## src/rtl/version_reporter.sv

```systemverilog
// version_pkg
// Build identification constants, rendered as hex/BCD digit pairs.
package version_pkg;
    localparam logic [7:0]  C_VER_MAJOR  = 8'h00;
    localparam logic [7:0]  C_VER_MINOR  = 8'h00;
    localparam logic [7:0]  C_VER_PATCH  = 8'h00;
    localparam logic [7:0]  C_VER_BUILD  = 8'h35;
    localparam logic [15:0] C_BLD_YEAR   = 16'h2025;
    localparam logic [7:0]  C_BLD_MONTH  = 8'h11;
    localparam logic [7:0]  C_BLD_DAY    = 8'h05;
    localparam logic [7:0]  C_BLD_HOUR   = 8'h13;
    localparam logic [7:0]  C_BLD_MINUTE = 8'h55;
    localparam logic [7:0]  C_BLD_SECOND = 8'h09;
endpackage

// version_reporter
// Serializes the build version and timestamp as one ASCII line,
// "Vmm.nn.pp.bb YYYY-MM-DD hh:mm:ss" plus CR LF (or LF only), on a
// byte-wide valid/ready stream. A line starts on a trigger pulse or when
// the optional period timer wraps.
//   clk      : system clock, rising edge
//   rst      : asynchronous active-high reset, aborts any line in flight
//   trigger  : single-cycle request for one report line
//   m_stream : master side of the byte stream (m_data/m_valid/m_ready)
//   busy     : high while bytes of a line are being presented
//   done     : one-cycle pulse on the cycle after the last byte is accepted
module version_reporter #(
    parameter int C_PERIOD_CYCLES = 0,
    parameter bit C_EOL_CRLF      = 1'b1
) (
    input  logic                      clk,
    input  logic                      rst,
    input  logic                      trigger,
    version_reporter_if.master        m_stream,
    output logic                      busy,
    output logic                      done
);
    import version_pkg::*;

    typedef enum logic [1:0] {
        S_IDLE,
        S_SEND,
        S_FIN
    } state_t;

    localparam logic [5:0] LAST_INDEX = C_EOL_CRLF ? 6'd33 : 6'd32;
    localparam int TIMER_W = (C_PERIOD_CYCLES > 0) ? $clog2(C_PERIOD_CYCLES + 1) : 1;

    state_t     state_q, state_d;
    logic [5:0] index_q, index_d;
    logic [7:0] data_q, data_d;
    logic       valid_q, valid_d;
    logic       busy_q, busy_d;
    logic       done_q, done_d;
    logic       pending_q, pending_d;
    logic       period_expire;
    logic       start_event;
    logic       accept;

    // 8'h37 + n equals 'A' + (n - 10) for the letter digits.
    function automatic logic [7:0] hex_ascii(input logic [3:0] n);
        return (n < 4'd10) ? (8'h30 + {4'h0, n}) : (8'h37 + {4'h0, n});
    endfunction

    // Fixed message layout; every digit pair is sent high nibble first.
    function automatic logic [7:0] msg_byte(input logic [5:0] idx);
        logic [7:0] b;
        case (idx)
            6'd0:    b = 8'h56;
            6'd1:    b = hex_ascii(C_VER_MAJOR[7:4]);
            6'd2:    b = hex_ascii(C_VER_MAJOR[3:0]);
            6'd3:    b = 8'h2E;
            6'd4:    b = hex_ascii(C_VER_MINOR[7:4]);
            6'd5:    b = hex_ascii(C_VER_MINOR[3:0]);
            6'd6:    b = 8'h2E;
            6'd7:    b = hex_ascii(C_VER_PATCH[7:4]);
            6'd8:    b = hex_ascii(C_VER_PATCH[3:0]);
            6'd9:    b = 8'h2E;
            6'd10:   b = hex_ascii(C_VER_BUILD[7:4]);
            6'd11:   b = hex_ascii(C_VER_BUILD[3:0]);
            6'd12:   b = 8'h20;
            6'd13:   b = hex_ascii(C_BLD_YEAR[15:12]);
            6'd14:   b = hex_ascii(C_BLD_YEAR[11:8]);
            6'd15:   b = hex_ascii(C_BLD_YEAR[7:4]);
            6'd16:   b = hex_ascii(C_BLD_YEAR[3:0]);
            6'd17:   b = 8'h2D;
            6'd18:   b = hex_ascii(C_BLD_MONTH[7:4]);
            6'd19:   b = hex_ascii(C_BLD_MONTH[3:0]);
            6'd20:   b = 8'h2D;
            6'd21:   b = hex_ascii(C_BLD_DAY[7:4]);
            6'd22:   b = hex_ascii(C_BLD_DAY[3:0]);
            6'd23:   b = 8'h20;
            6'd24:   b = hex_ascii(C_BLD_HOUR[7:4]);
            6'd25:   b = hex_ascii(C_BLD_HOUR[3:0]);
            6'd26:   b = 8'h3A;
            6'd27:   b = hex_ascii(C_BLD_MINUTE[7:4]);
            6'd28:   b = hex_ascii(C_BLD_MINUTE[3:0]);
            6'd29:   b = 8'h3A;
            6'd30:   b = hex_ascii(C_BLD_SECOND[7:4]);
            6'd31:   b = hex_ascii(C_BLD_SECOND[3:0]);
            6'd32:   b = C_EOL_CRLF ? 8'h0D : 8'h0A;
            6'd33:   b = 8'h0A;
            default: b = 8'h00;
        endcase
        return b;
    endfunction

    // Free-running period timer; its wrap cycle is a start event.
    generate
        if (C_PERIOD_CYCLES > 0) begin : g_timer
            localparam logic [TIMER_W-1:0] LAST_COUNT = TIMER_W'(C_PERIOD_CYCLES - 1);
            logic [TIMER_W-1:0] period_timer;

            always_ff @(posedge clk or posedge rst) begin
                if (rst) begin
                    period_timer <= '0;
                end else if (period_timer == LAST_COUNT) begin
                    period_timer <= '0;
                end else begin
                    period_timer <= period_timer + TIMER_W'(1);
                end
            end

            assign period_expire = (period_timer == LAST_COUNT);
        end else begin : g_no_timer
            assign period_expire = 1'b0;
        end
    endgenerate

    // A trigger coinciding with the timer wrap is a single event.
    assign start_event = trigger | period_expire;
    assign accept      = valid_q & m_stream.m_ready;

    // State and all outputs are registered so m_data/m_valid come straight
    // from flops; m_data only changes on acceptance or at line start.
    always_ff @(posedge clk or posedge rst) begin
        if (rst) begin
            state_q   <= S_IDLE;
            index_q   <= 6'd0;
            data_q    <= 8'h00;
            valid_q   <= 1'b0;
            busy_q    <= 1'b0;
            done_q    <= 1'b0;
            pending_q <= 1'b0;
        end else begin
            state_q   <= state_d;
            index_q   <= index_d;
            data_q    <= data_d;
            valid_q   <= valid_d;
            busy_q    <= busy_d;
            done_q    <= done_d;
            pending_q <= pending_d;
        end
    end

    // Next-state logic. Events arriving while a line is in flight are
    // folded into a one-deep pending flag; FIN restarts immediately if a
    // line is pending or a new event arrives in that very cycle.
    always_comb begin
        state_d   = state_q;
        index_d   = index_q;
        data_d    = data_q;
        valid_d   = 1'b0;
        busy_d    = 1'b0;
        done_d    = 1'b0;
        pending_d = pending_q;

        case (state_q)
            S_IDLE: begin
                if (start_event) begin
                    state_d = S_SEND;
                    index_d = 6'd0;
                    data_d  = msg_byte(6'd0);
                    valid_d = 1'b1;
                    busy_d  = 1'b1;
                end
            end
            S_SEND: begin
                valid_d = 1'b1;
                busy_d  = 1'b1;
                if (start_event) begin
                    pending_d = 1'b1;
                end
                if (accept) begin
                    if (index_q == LAST_INDEX) begin
                        state_d = S_FIN;
                        valid_d = 1'b0;
                        busy_d  = 1'b0;
                        done_d  = 1'b1;
                    end else begin
                        index_d = index_q + 6'd1;
                        data_d  = msg_byte(index_q + 6'd1);
                    end
                end
            end
            S_FIN: begin
                pending_d = 1'b0;
                if (pending_q || start_event) begin
                    state_d = S_SEND;
                    index_d = 6'd0;
                    data_d  = msg_byte(6'd0);
                    valid_d = 1'b1;
                    busy_d  = 1'b1;
                end else begin
                    state_d = S_IDLE;
                end
            end
            default: begin
                state_d   = S_IDLE;
                pending_d = 1'b0;
            end
        endcase
    end

    assign m_stream.m_data  = data_q;
    assign m_stream.m_valid = valid_q;
    assign busy             = busy_q;
    assign done             = done_q;
endmodule

```

## src/rtl/version_reporter_if.sv

```systemverilog
// version_reporter_if
// Byte-wide valid/ready stream carrying the version report line out to
// the UART transmitter.
//   m_data  : ASCII byte (source -> sink)
//   m_valid : m_data is valid (source -> sink)
//   m_ready : sink accepts the byte on a clk edge where m_valid is high
// The master modport is the byte source; the slave modport is the UART side.
interface version_reporter_if;
    logic [7:0] m_data;
    logic       m_valid;
    logic       m_ready;

    modport master (output m_data, output m_valid, input m_ready);
    modport slave  (input m_data, input m_valid, output m_ready);
endinterface

```

## src/flat_wrapper.sv

```systemverilog
// flat-port wrapper written by rule: the top's interface ports become plain ports
module version_reporter_flat import version_pkg::*;
#(
    parameter int C_PERIOD_CYCLES = 0,
    parameter bit C_EOL_CRLF      = 1'b1
)
  (clk, rst, trigger, busy, done, m_stream_m_data, m_stream_m_valid, m_stream_m_ready);
  version_reporter_if m_stream_i ();
  input  logic clk;
  input  logic rst;
  input  logic trigger;
  output logic busy;
  output logic done;
  output wire logic [$bits(m_stream_i.m_data)-1:0] m_stream_m_data;
  output wire logic [$bits(m_stream_i.m_valid)-1:0] m_stream_m_valid;
  input wire logic [$bits(m_stream_i.m_ready)-1:0] m_stream_m_ready;
  assign m_stream_m_data = m_stream_i.m_data;
  assign m_stream_m_valid = m_stream_i.m_valid;
  assign m_stream_i.m_ready = m_stream_m_ready;
  version_reporter #(.C_PERIOD_CYCLES(C_PERIOD_CYCLES), .C_EOL_CRLF(C_EOL_CRLF)) u_core (.clk(clk), .rst(rst), .trigger(trigger), .m_stream(m_stream_i), .busy(busy), .done(done));
endmodule
```

## config.mk

```make
export PLATFORM = ihp-sg13g2
export DESIGN_NAME = version_reporter_flat
export DESIGN_NICKNAME = d
export VERILOG_FILES = /design/src/rtl/version_reporter.sv /design/src/rtl/version_reporter_if.sv /design/src/flat_wrapper.sv
export SDC_FILE = /design/constraint.sdc
export NUM_CORES = 1
export LEC_CHECK = 0
export BUFFER_PORTS_ARGS = -buffer_cell sg13g2_buf_4
export CAP_MARGIN = 20
export CORE_MARGIN = 20
export CORE_UTILIZATION = 45
export DETAILED_ROUTE_END_ITERATION = 8
export GPL_TIMING_DRIVEN = 1
export PLACE_DENSITY = 0.72
export SETUP_SLACK_MARGIN = 0.15
export SLEW_MARGIN = 20
export SYNTH_ARGS = -nofsm -noshare
export SYNTH_HDL_FRONTEND = slang
export SYNTH_SLANG_ARGS = --single-unit
export TNS_END_PERCENT = 5
```

## constraint.sdc

```tcl
create_clock -name clk -period 1.35 [get_ports clk]
set_input_delay 0.27 -clock clk [delete_from_list [all_inputs] [get_ports clk]]
set_output_delay 0.27 -clock clk [all_outputs]
set_load 0.01 [all_outputs]
```

## ihp-sg13g2_excerpts/config.mk

```make
# Excerpt of ihp-sg13g2/config.mk
# A value set with ?= is a default, which the design's own settings replace.
export DONT_USE_CELLS += \
sg13g2_lgcp_1 \
sg13g2_sighold \
sg13g2_slgcp_1 \
sg13g2_dfrbp_2
export CORE_MARGIN ?= 17.5
export PLACE_DENSITY ?= 0.65
export MIN_ROUTING_LAYER    ?= Metal2
export MAX_ROUTING_LAYER    ?= Metal5
```

## ihp-sg13g2_excerpts/tech.lef

```lef
# Excerpt of ihp-sg13g2/lef/sg13g2_tech.lef
LAYER Metal2
  TYPE ROUTING ;
  DIRECTION VERTICAL ;
  PITCH 0.48 ;
  WIDTH 0.20 ;
END Metal2
LAYER Metal3
  TYPE ROUTING ;
  DIRECTION HORIZONTAL ;
  PITCH 0.42 ;
  WIDTH 0.20 ;
END Metal3
LAYER Metal4
  TYPE ROUTING ;
  DIRECTION VERTICAL ;
  PITCH 0.48 ;
  WIDTH 0.20 ;
END Metal4
LAYER Metal5
  TYPE ROUTING ;
  DIRECTION HORIZONTAL ;
  PITCH 0.42 ;
  WIDTH 0.20 ;
END Metal5
# Excerpt of ihp-sg13g2/lef/sg13g2_stdcell.lef
SITE CoreSite
  CLASS CORE ;
  SIZE 0.48 BY 3.78 ;
END CoreSite
```

## ihp-sg13g2_excerpts/setRC.tcl

```tcl
# Excerpt of ihp-sg13g2/setRC.tcl
# Resistance in kohm and capacitance in pF, per um of wire. Final timing uses extracted values instead.
set_layer_rc -layer Metal2 -resistance 2.53519E-03 -capacitance 1.69121E-04
set_layer_rc -layer Metal3 -resistance 1.54329E-03 -capacitance 1.82832E-04
set_layer_rc -layer Metal4 -resistance 6.31424E-04 -capacitance 1.66454E-04
set_layer_rc -layer Metal5 -resistance 6.84051E-04 -capacitance 8.57431E-05
set_wire_rc -signal -resistance 2.07259E-03 -capacitance 1.73072E-04
set_wire_rc -clock -resistance 2.48603E-03 -capacitance 1.44812E-04
```

## ihp-sg13g2_excerpts/cells.lib

```liberty
/* Parts of the Liberty data used for synthesis and timing (excerpt, values as in the source). It
   holds, for a selection of cell families, the type with the most instances after synthesis of run
   1. It also covers part of the worst setup path after synthesis of run 1. Some of that path's arcs
   have their delay table, in full. Other cells, attributes and tables are omitted. */
/* ihp-sg13g2/lib/sg13g2_stdcell_typ_1p20V_25C.lib */
library (sg13g2_stdcell_typ_1p20V_25C) {
  delay_model : table_lookup;
  capacitive_load_unit (1,pf);
  leakage_power_unit : "1pW";
  time_unit : "1ns";
  voltage_unit : "1V";
  nom_temperature : 25;
  nom_voltage : 1.2;
  operating_conditions (sg13g2_stdcell_typ_1p20V_25C) {
    process : 1;
    temperature : 25;
    voltage : 1.2;
  }
  lu_table_template (TIMING_DELAY_7x7ds1) {
    variable_1 : input_net_transition;
    variable_2 : total_output_net_capacitance;
  }
  cell (sg13g2_a21oi_1) {
    area : 9.072;
    cell_leakage_power : 114.477;
    pin (Y) {
      direction : "output";
      function : "!((A1*A2)+B1)";
    }
    pin (A1) {
      direction : "input";
      capacitance : 0.00301392;
      rise_capacitance : 0.00298592;
      fall_capacitance : 0.00304192;
    }
    pin (A2) {
      direction : "input";
      capacitance : 0.00304949;
      rise_capacitance : 0.00309582;
      fall_capacitance : 0.00300316;
    }
    pin (B1) {
      direction : "input";
      capacitance : 0.00287829;
      rise_capacitance : 0.0029488;
      fall_capacitance : 0.00280779;
    }
  }
  cell (sg13g2_a21oi_2) {
    area : 14.5152;
    pin (Y) {
      direction : "output";
      function : "!((A1*A2)+B1)";
      timing () {
        related_pin : "A1";
        timing_sense : negative_unate;
        timing_type : combinational;
        cell_rise (TIMING_DELAY_7x7ds1) {
          index_1 ("0.0186, 0.0966, 0.174, 0.3294, 0.6408, 1.263, 2.5074");
          index_2 ("0.001, 0.0468, 0.078, 0.1296, 0.216, 0.36, 0.6");
          values ( \
            "0.0426892, 0.17852, 0.269002, 0.418546, 0.668609, 1.08553, 1.78121", \
            "0.0672979, 0.210893, 0.301835, 0.45173, 0.702437, 1.11971, 1.81559", \
            "0.0802396, 0.238021, 0.330107, 0.480263, 0.7311, 1.14825, 1.84389", \
            "0.0951889, 0.285704, 0.384, 0.537452, 0.789222, 1.20678, 1.90207", \
            "0.110399, 0.361723, 0.476112, 0.64425, 0.905577, 1.32634, 2.02224", \
            "0.124845, 0.46811, 0.612654, 0.813549, 1.10723, 1.55231, 2.25791", \
            "0.1438, 0.608124, 0.804323, 1.06648, 1.4228, 1.93615, 2.69882" \
          );
        }
      }
    }
    pin (A1) {
      direction : "input";
      capacitance : 0.00581304;
      rise_capacitance : 0.00575811;
      fall_capacitance : 0.00586796;
    }
    pin (A2) {
      direction : "input";
      capacitance : 0.00608028;
      rise_capacitance : 0.00617136;
      fall_capacitance : 0.0059892;
    }
    pin (B1) {
      direction : "input";
      capacitance : 0.00564011;
      rise_capacitance : 0.00578165;
      fall_capacitance : 0.00549856;
    }
  }
  cell (sg13g2_dfrbpq_1) {
    area : 48.9888;
    cell_leakage_power : 510.516;
    pin (Q) {
      direction : "output";
      function : "IQ";
    }
    pin (CLK) {
      direction : "input";
      capacitance : 0.00276968;
      rise_capacitance : 0.00296935;
      fall_capacitance : 0.00253673;
    }
    pin (D) {
      direction : "input";
      capacitance : 0.00141962;
      rise_capacitance : 0.00140953;
      fall_capacitance : 0.00142972;
    }
    pin (RESET_B) {
      direction : "input";
      capacitance : 0.00508666;
      rise_capacitance : 0.00509659;
      fall_capacitance : 0.00507838;
    }
    ff (IQ,IQN) {
      clear : "RESET_B'";
      clocked_on : "CLK";
      next_state : "D";
    }
  }
  cell (sg13g2_nand2_1) {
    area : 7.2576;
    cell_leakage_power : 81.2456;
    pin (Y) {
      direction : "output";
      function : "!(A*B)";
    }
    pin (A) {
      direction : "input";
      capacitance : 0.00288593;
      rise_capacitance : 0.00292764;
      fall_capacitance : 0.00284422;
    }
    pin (B) {
      direction : "input";
      capacitance : 0.00297812;
      rise_capacitance : 0.00309603;
      fall_capacitance : 0.0028602;
    }
  }
  cell (sg13g2_nand4_1) {
    area : 10.8864;
    pin (Y) {
      direction : "output";
      function : "!(A*B*C*D)";
      timing () {
        related_pin : "D";
        timing_sense : negative_unate;
        timing_type : combinational;
        cell_fall (TIMING_DELAY_7x7ds1) {
          index_1 ("0.0186, 0.0966, 0.174, 0.3294, 0.6408, 1.263, 2.5074");
          index_2 ("0.001, 0.0234, 0.039, 0.0648, 0.108, 0.18, 0.3");
          values ( \
            "0.0829563, 0.26089, 0.383439, 0.585524, 0.924268, 1.4886, 2.429", \
            "0.108794, 0.289985, 0.412895, 0.615797, 0.954387, 1.51909, 2.45905", \
            "0.1265, 0.313436, 0.436884, 0.639755, 0.978807, 1.54337, 2.48389", \
            "0.15249, 0.354015, 0.480567, 0.684932, 1.02435, 1.58912, 2.53059", \
            "0.187634, 0.422377, 0.557601, 0.77073, 1.11463, 1.68012, 2.62139", \
            "0.228723, 0.531543, 0.685669, 0.918641, 1.28188, 1.86062, 2.80524", \
            "0.284925, 0.693449, 0.885356, 1.15815, 1.56272, 2.18255, 3.1595" \
          );
        }
      }
    }
    pin (A) {
      direction : "input";
      capacitance : 0.00287103;
      rise_capacitance : 0.00290247;
      fall_capacitance : 0.00283958;
    }
    pin (B) {
      direction : "input";
      capacitance : 0.00301034;
      rise_capacitance : 0.00310698;
      fall_capacitance : 0.00291369;
    }
    pin (C) {
      direction : "input";
      capacitance : 0.00302907;
      rise_capacitance : 0.00313842;
      fall_capacitance : 0.00291972;
    }
    pin (D) {
      direction : "input";
      capacitance : 0.00299934;
      rise_capacitance : 0.00312127;
      fall_capacitance : 0.00287742;
    }
  }
  cell (sg13g2_nor2b_2) {
    area : 12.7008;
    pin (Y) {
      direction : "output";
      function : "!(A+!B_N)";
      timing () {
        related_pin : "B_N";
        timing_sense : positive_unate;
        timing_type : combinational;
        cell_rise (TIMING_DELAY_7x7ds1) {
          index_1 ("0.0186, 0.0966, 0.174, 0.3294, 0.6408, 1.263, 2.5074");
          index_2 ("0.001, 0.0468, 0.078, 0.1296, 0.216, 0.36, 0.6");
          values ( \
            "0.0785573, 0.213982, 0.30378, 0.452294, 0.700361, 1.11411, 1.80351", \
            "0.116584, 0.252127, 0.34221, 0.490906, 0.739416, 1.15316, 1.84362", \
            "0.14183, 0.278166, 0.368214, 0.51686, 0.765546, 1.17908, 1.86885", \
            "0.178896, 0.316831, 0.406917, 0.555457, 0.803968, 1.21797, 1.90772", \
            "0.230183, 0.372619, 0.462722, 0.611102, 0.859727, 1.27363, 1.96328", \
            "0.299348, 0.451771, 0.541562, 0.690273, 0.938432, 1.35275, 2.04218", \
            "0.39223, 0.563752, 0.653312, 0.801278, 1.05065, 1.46385, 2.15312" \
          );
        }
      }
    }
    pin (A) {
      direction : "input";
      capacitance : 0.00567165;
      rise_capacitance : 0.00582798;
      fall_capacitance : 0.00551533;
    }
    pin (B_N) {
      direction : "input";
      capacitance : 0.00268047;
      rise_capacitance : 0.00272502;
      fall_capacitance : 0.00263592;
    }
  }
  cell (sg13g2_o21ai_1) {
    area : 9.072;
    cell_leakage_power : 126.64;
    pin (Y) {
      direction : "output";
      function : "!((A1+A2)*B1)";
    }
    pin (A1) {
      direction : "input";
      capacitance : 0.00337155;
      rise_capacitance : 0.00346418;
      fall_capacitance : 0.00327892;
    }
    pin (A2) {
      direction : "input";
      capacitance : 0.0033406;
      rise_capacitance : 0.00352754;
      fall_capacitance : 0.00315366;
    }
    pin (B1) {
      direction : "input";
      capacitance : 0.00320963;
      rise_capacitance : 0.00329962;
      fall_capacitance : 0.00311964;
    }
  }
}
```

# ---- Use of the excerpt's cells after synthesis of run 1
# cell count total_area_um2
set synth_cells_by_type {}
lappend synth_cells_by_type {dfrbpq_1 18 881.8}
lappend synth_cells_by_type {nand2_1 16 116.1}
lappend synth_cells_by_type {a21oi_1 14 127.0}
lappend synth_cells_by_type {o21ai_1 13 117.9}
lappend synth_cells_by_type {nand4_1 4 43.5}
lappend synth_cells_by_type {a21oi_2 2 29.0}
lappend synth_cells_by_type {nor2b_2 2 25.4}
lappend synth_cells_by_type {{types not in the excerpt (22)} 90 863.5}
lappend synth_cells_by_type {{all cells} 159 2204.3}

# ---- Slew, load and delay along the worst setup path after synthesis of run 1
# OpenSTA, ideal clock, no wires.
dict set report synth_path_start {
  kind {flip-flop to flip-flop}
  launch_clk_at_ns 0.0000
}
# cell pins edges input_transition_ns output_load_pF arc_delay_ns
set synth_arcs {}
lappend synth_arcs {dfrbpq_1 CLK->Q rise->rise 0.0000 0.0087 0.1698}
lappend synth_arcs {buf_8 A->X rise->rise 0.0467 0.0223 0.0779}
lappend synth_arcs {nor2b_2 B_N->Y rise->rise 0.0259 0.0090 0.1057}
lappend synth_arcs {nand4_1 D->Y rise->fall 0.0586 0.0036 0.1166}
lappend synth_arcs {buf_4 A->X fall->fall 0.0859 0.0264 0.1125}
lappend synth_arcs {a21oi_2 A1->Y fall->rise 0.0368 0.0169 0.0962}
lappend synth_arcs {buf_8 A->X rise->rise 0.0982 0.0337 0.1072}
lappend synth_arcs {a21oi_2 B1->Y rise->fall 0.0336 0.0032 0.0265}
lappend synth_arcs {o21ai_1 A2->Y fall->rise 0.0342 0.0014 0.0673}
dict set report synth_capture {
  t_arrival_ns 0.8797
  required_ns 1.2232
  slack_ns 0.3435
}

==> impl_metrics.tcl, run 1 <==
set metrics [dict create \
    postSynthAreaPerCell_um2 13.9 \
    ioPinCount 15 \
    path_cells "buf_1, and2_2, nand2_1, a21oi_1, a221oi_1, a21oi_1" \
    syn_to_final_growth_pct 11.2 \
    worst_pin_slew_ps 199 \
    fin_crit_sh 0.849 \
    grt_pass1_wl_mm 6.72 \
    wl_mm 4.18 \
    synth_cell_types 29 \
    rsz0062_at_grt "true" \
    synth-seq-cells 18 \
    drv_fanout 0 \
    clk_latency_ps 180 \
    drv_slew 0 \
    tns_ps 0 \
    power_density_nw_per_um2 742 \
    relSlewSlack 0.921 \
    antenna_found_initial 0 \
    fin_nets 184 \
    antenna_left 0 \
    clock_sinks 18 \
    start_util 0.493 \
    post_drt_wl_per_cell_um 23.2 \
    num_rows 17 \
    hp-class "flop to flop" \
    power.leakage_nw 137 \
    die_w_um 110 \
    die_area_um2 12100 \
    path_clk_slew_ps 40 \
    cts_tree "built" \
    crit_slowest_cell "dfrbpq_1" \
    ctsHoldBuffers 0 \
    root_buffer "buf_4" \
    metal4_length_um 245 \
    gp_congestion 0.500 \
    cp-end-kind "flop" \
    grt_usage 0.0496 \
    critical_path.max_stage_delay_ps 250 \
    crit_family "compound AO/OA/AOI/OAI gates" \
    final-hold-violation-count 0 \
    syn_area_um2 2200 \
    antennaDiodeCount 0 \
    cts_buffers 5 \
    drive_gt1_frac 0.178 \
    taps 0 \
    irDropWorstVdd_uv 7320 \
    synthFlopType "dfrbpq_1" \
    h-tree-depth 2 \
    finClkSkew_ps 2.35 \
    final_core_util 0.548 \
    clk_path_buf_depth 2 \
    crit_type "flop to flop" \
    required_ps 1410 \
    dp_hpwl_mm 3.24 \
    dr.first_iter.drc_count 79 \
    chipHeight_um 110 \
    synth_top_cell_area_share 0.400 \
    finalCriticalPeriod_ps 1150 \
    coreArea_um2 4470 \
    worst_setup_path_start_kind "flop" \
    synth_warnings 1 \
    drt-vias-per-instance 6.35 \
    grt_max_degree 9 \
    max_freq_mhz 873 \
    final_common_cell "buf_4" \
    syn_nets 163 \
    layout_common_cells "buf_4 (18), dfrbpq_1 (17), nand2_1 (16)" \
    wl_metal2_mm 2.00 \
    dr.pass1.iters 4 \
    max_cap_viol_count 0 \
    cpMostUsedCell "a21oi_1" \
    overflow 0 \
    worstPathArrival_ps 1200 \
    port_buffers 13 \
    route.vias.total 1143 \
    cp_max_fo 8 \
    yosysSeqAreaShare 0.400 \
    syn_inst 159 \
    status "finished, final reports clean" \
    grt_pass1_vias 1115 \
    setup_violations 0 \
    synth_top_area_cell "dfrbpq_1" \
    drc 0 \
    cts_setup_buffers 0 \
    path_buf_inv 1 \
    route.metal3.wl_mm 1.93 \
    yosys-top-cells-area "dfrbpq_1 (40%), a21oi_1 (5.8%), o21ai_1 (5.4%)" \
]
-- through the flow --
step | instance area [um^2] | std cells | setup WS (ps) | hold slack [ps] | power [mW]
after floorplan | 2200 | 159 | 344 | 244 | 1.37
after global placement | 2350 | 173 | 139 | 262 | 1.55
after detailed placement | 2350 | 173 | 139 | 256 | 1.56
after CTS | 2440 | 180 | 161 | 269 | 1.82
after global routing | 2450 | 180 | 131 | 273 | 1.93
final | 2450 | 180 | 204 | 268 | 1.82
-- Yosys cell counts (all sizes together), types with 2 or more instances --
library cell	n
nor2b	8
nand4	4
nand2b	8
a21o	6
nand2	16
buf	16
nand3	6
a21oi	16
dfrbpq	18
a22oi	4
a221oi	4
nor3	5
o21ai	13
and2	5
inv	9
nor2	12
or2	2
-- per-layer routing --
metal   track usage  vias up  share of wire
Metal1            -      598              -
Metal3       0.0812       43           0.46
Metal2        0.122      502           0.48
Metal5            0        -              0
Metal4            0        0          0.059
-- report_power, final --
| part | internal (mW) | switching, mW | total, mW |
|---|---|---|---|
| Clock | 0.140 | 0.118 | 0.258 |
| Combinational | 0.284 | 0.334 | 0.618 |
| Sequential | 0.869 | 0.0733 | 0.942 |
-- sequential cells by signal, summed over array words and instances (netlist names) --
signal and flops:
u_core.pending_q 1, u_core.state_q 2, u_core.index_q 6, u_core.m_stream.m_valid 1, u_core.done 1, u_core.m_stream.m_data 7
-- worst register-to-register path: cells and delay by family, from the launching register on --
family          cells  stage delay, ps
simple gates        2             300
flops               1             250
compound gates      3             310
buf+inv             1             160
-- final cells by class --
| type | count | area, um^2 |
|---|---|---|
| fill | 261 | 2020 |
| multi-input combinational | 115 | 1100 |
| sequential | 18 | 884 |
| timing repair buffer | 30 | 323 |
| clock buffer | 5 | 72.6 |
| inverter | 9 | 49.0 |
| clock inverter | 2 | 10.9 |
| tie | 1 | 7.26 |
-- final timing paths --
| kind | start | endpoint | slack, ps | cells past startpoint |
|---|---|---|---|---|
| setup / recovery | u_core.index_q[1] | u_core.m_stream.m_data[4] | 200 | 6 |
| hold reg to reg | u_core.state_q[1] | u_core.pending_q | 270 | 1 |
| min in group asynchronous | rst | u_core.pending_q | 450 | 2 |
| hold / removal | u_core.state_q[1] | u_core.pending_q | 270 | 1 |
| max in group asynchronous | rst | u_core.m_stream.m_data[3] | 700 | 3 |
| setup reg to reg | u_core.index_q[1] | u_core.m_stream.m_data[4] | 200 | 6 |
-- what timing repair did --
action	CTS	global route
pin swaps	0	2
gates resized for setup	1	6
setup endpoints to repair	3	13
-- cell families (layout without fill, tap and decap cells) --
logic type,after synthesis,count (layout),synth area share
flip-flops,18,18,0.400
other,1,1,0.00329
XOR/XNOR,1,1,0.00658
multiplexers,1,1,0.00823
AO/OA/AOI/OAI,43,43,0.205
AND/OR/NAND/NOR,70,70,0.278
buffers and inverters,25,46,0.0988
No activity file was read; power rests on OpenSTA's default activity.
==> run 2, diff against run 1 <==
--- a/config.mk
+++ b/config.mk
@@ -5,13 +5,14 @@
 export SDC_FILE = /design/constraint.sdc
 export NUM_CORES = 1
 export LEC_CHECK = 0
+export ABC_AREA = 1
 export BUFFER_PORTS_ARGS = -buffer_cell sg13g2_buf_4
 export CAP_MARGIN = 20
 export CORE_MARGIN = 20
 export CORE_UTILIZATION = 45
 export DETAILED_ROUTE_END_ITERATION = 8
 export GPL_TIMING_DRIVEN = 1
-export PLACE_DENSITY = 0.72
+export PLACE_DENSITY = 0.75
 export SETUP_SLACK_MARGIN = 0.15
 export SLEW_MARGIN = 20
 export SYNTH_ARGS = -nofsm -noshare
==> constraint.sdc (replaced) <==
create_clock -name clk -period 0.95 [get_ports clk]
set_input_delay 0.19 -clock clk [delete_from_list [all_inputs] [get_ports clk]]
set_output_delay 0.19 -clock clk [all_outputs]
set_load 0.01 [all_outputs]
==> run 2 against run 1 <==
Against the previous run:
- the flow now finishes with violations (setup timing)
- total power rose by 86%
- cell area increased by 9.3%
- combinational power rose to 2.7 times the previous value
- via count increased by 4.7%
==> impl_metrics.tcl, run 2 <==
set metrics [dict create \
    yosys-top-cells-area "dfrbpq_1 (42%), nand2_1 (11%), nand3_1 (6.1%)" \
    irDropWorstVdd_uv 12500 \
    yosys.area_share.simple 0.347 \
    h-tree-depth 2 \
    dr.pass1.iters 4 \
    final-hold-violation-count 0 \
    ioPinCount 15 \
    power_density_nw_per_um2 1270 \
    drv_slew 0 \
    holdCritStartpoint "trigger" \
    start_util 0.480 \
    drive_gt1_frac 0.223 \
    rsz0062_at_grt "true" \
    status "finished with violations" \
    crit_slowest_cell "dfrbpq_2" \
    syn_to_final_growth_pct 28.3 \
    num_rows 17 \
    yosysSeqAreaShare 0.422 \
    port_buffers 13 \
    timing.rr.start "u_core.index_q[0]" \
    synth_warnings 1 \
    dr.first_iter.drc_count 74 \
    cts_tree "built" \
    tns_ps -801 \
    grt_usage 0.0507 \
    critical_path.max_stage_delay_ps 230 \
    synthMuxAreaShare 0 \
    synthFlopType "dfrbpq_1" \
    worst_pin_slew_ps 157 \
    syn_nets 158 \
    synth_top_cell_area_share 0.422 \
    layout_common_cells "buf_1 (42), nand2_1 (30), inv_1 (17)" \
    path_cells "nand2_2, nor2_2, nand3_1, nand2_2, buf_1, nand4_1, nand3_1, nand2_1" \
    clk_latency_ps 180 \
    finalCriticalPeriod_ps 1080 \
    largest_reg_flops 7 \
    busiest_layer "Metal2" \
    relSlewSlack 0.937 \
    drc 0 \
    wl_mm 4.05 \
    crit_type "flop to flop" \
    ctsHoldBuffers 0 \
    synthTopCellsByCount "nand2_1 (33), dfrbpq_1 (18), nor2_1 (17)" \
    setup_violations 10 \
    grt_pass1_vias 1239 \
    post_drt_wl_per_cell_um 18.4 \
    postSynthAreaPerCell_um2 13.6 \
    grt_use_metal4 0 \
    gp_congestion 0.492 \
    grt_pass1_wl_mm 6.88 \
    cp-end-kind "flop" \
    fin_crit_sh 1.14 \
    use_metal3 0.0783 \
    dpl.cell_count 209 \
    yosysMostFrequentCell "nand2_1" \
    drv_fanout 0 \
    synth_cell_types 22 \
    power.total_mw 3.39 \
    final_common_cell "buf_1" \
    syn_inst 154 \
    worst_setup_path_start_kind "flop" \
    die_area_um2 11700 \
    hp-class "primary input to flop" \
    clk_path_buf_depth 2 \
    dp_hpwl_mm 3.28 \
    path_clk_slew_ps 60 \
    power.leakage_nw 121 \
    fin_nets 224 \
    chipHeight_um 108 \
    clock_sinks 18 \
    worstPathArrival_ps 1160 \
    taps 0 \
    cp_max_fo 7 \
    synth-seq-cells 18 \
    route.vias.total 1197 \
    overflow 0 \
    grt_max_degree 9 \
    synth_comb_area_leader "simple AND/OR/NAND/NOR gates" \
    syn_area_um2 2090 \
    fin_cells 220 \
    cts_buffers 5 \
    antenna_found_initial 0 \
    root_buffer "buf_2" \
    max_cap_viol_count 0 \
    violations "setup timing" \
    fin_hold_ws_ps 276 \
    final.setup.worst_slack_ps -129 \
    synth_compound_area_frac 0.105 \
    die_w_um 108 \
    synth_top_area_cell "dfrbpq_1" \
    synth_xor_xnor_area_share 0.0139 \
    crit_path_start "u_core.index_q[0]" \
    required_ps 1030 \
    drt-vias-per-instance 5.44 \
    finClkSkew_ps 7.30 \
    metal2_usage 0.131 \
    antenna_left 0 \
    coreArea_um2 4350 \
    antennaDiodeCount 0 \
    max_freq_mhz 927 \
]
run 2: changes by cell type after synthesis, sizes merged, moves of 3 or more:
cell / change
nand3: +8
nand2b: -4
a221oi: -4
and2: -3
nor2b: -3
a21o: -6
nor3: -5
inv: +8
nand2: +23
a21oi: -5
a22oi: -3
nor2: +7
buf: -11
run 2: report_power, final:
group	switching, mW	internal [mW]
sequential	0.123	1.34
combinational	0.881	0.768
clock	0.168	0.111
run 2: final timing paths:
kind,end,slack (ps),cells past startpoint
min in group asynchronous,u_core.index_q[4],320,2
max in group asynchronous,u_core.m_stream.m_data[5],440,3
setup / recovery,u_core.m_stream.m_data[3],-130,8
hold reg to reg,u_core.m_stream.m_data[3],310,2
hold / removal,u_core.pending_q,280,4
setup reg to reg,u_core.m_stream.m_data[3],-130,8
run 2: worst max-delay path, delay by kind of cell (launching register included):
kind	cells	cell delay [ps]
buf+inv	1	90
flops	1	230
simple gates	7	670
run 2: per-layer routing:
| layer | up-vias | share of wire | routed length, um |
|---|---|---|---|
| Metal3 | 29 | 0.41 | 1660 |
| Metal4 | 2 | 0.031 | 127 |
| Metal5 | - | 0.0059 | 24 |
| Metal1 | 638 | - | - |
| Metal2 | 528 | 0.55 | 2240 |
run 2: cell families (layout without fill, tap and decap cells):
| logic type | Yosys count | after routing |
|---|---|---|
| simple gates | 87 | 87 |
| flops | 18 | 18 |
| buf+inv | 22 | 88 |
| xor+xnor | 2 | 2 |
| compound gates | 24 | 24 |
| other cells | 1 | 1 |
run 2: per-stage QoR:
stage,setup slack [ps],instance area [um^2],util
6_report,-129,2680,0.616
5_1_grt,-215,2680,0.616
4_1_cts,-106,2630,0.604
3_5_place_dp,-171,2540,0.584
3_3_place_gp,-163,2540,0.584
2_1_floorplan,-121,2090,-
run 2: cell type report:
class / instances / area [um^2]
tie: 1 / 7.26
fill: 242 / 1670
sequential: 18 / 889
clock inverter: 2 / 10.9
multi-input combinational: 113 / 1000
timing repair buffer: 64 / 624
clock buffer: 5 / 45.4
inverter: 17 / 99.8
run 2: what timing repair did:
action | in CTS | in global routing
gates resized for setup | 6 | 8
pin swaps | 5 | 5
setup endpoints to repair | 15 | 17
setup buffers | 2 | 2
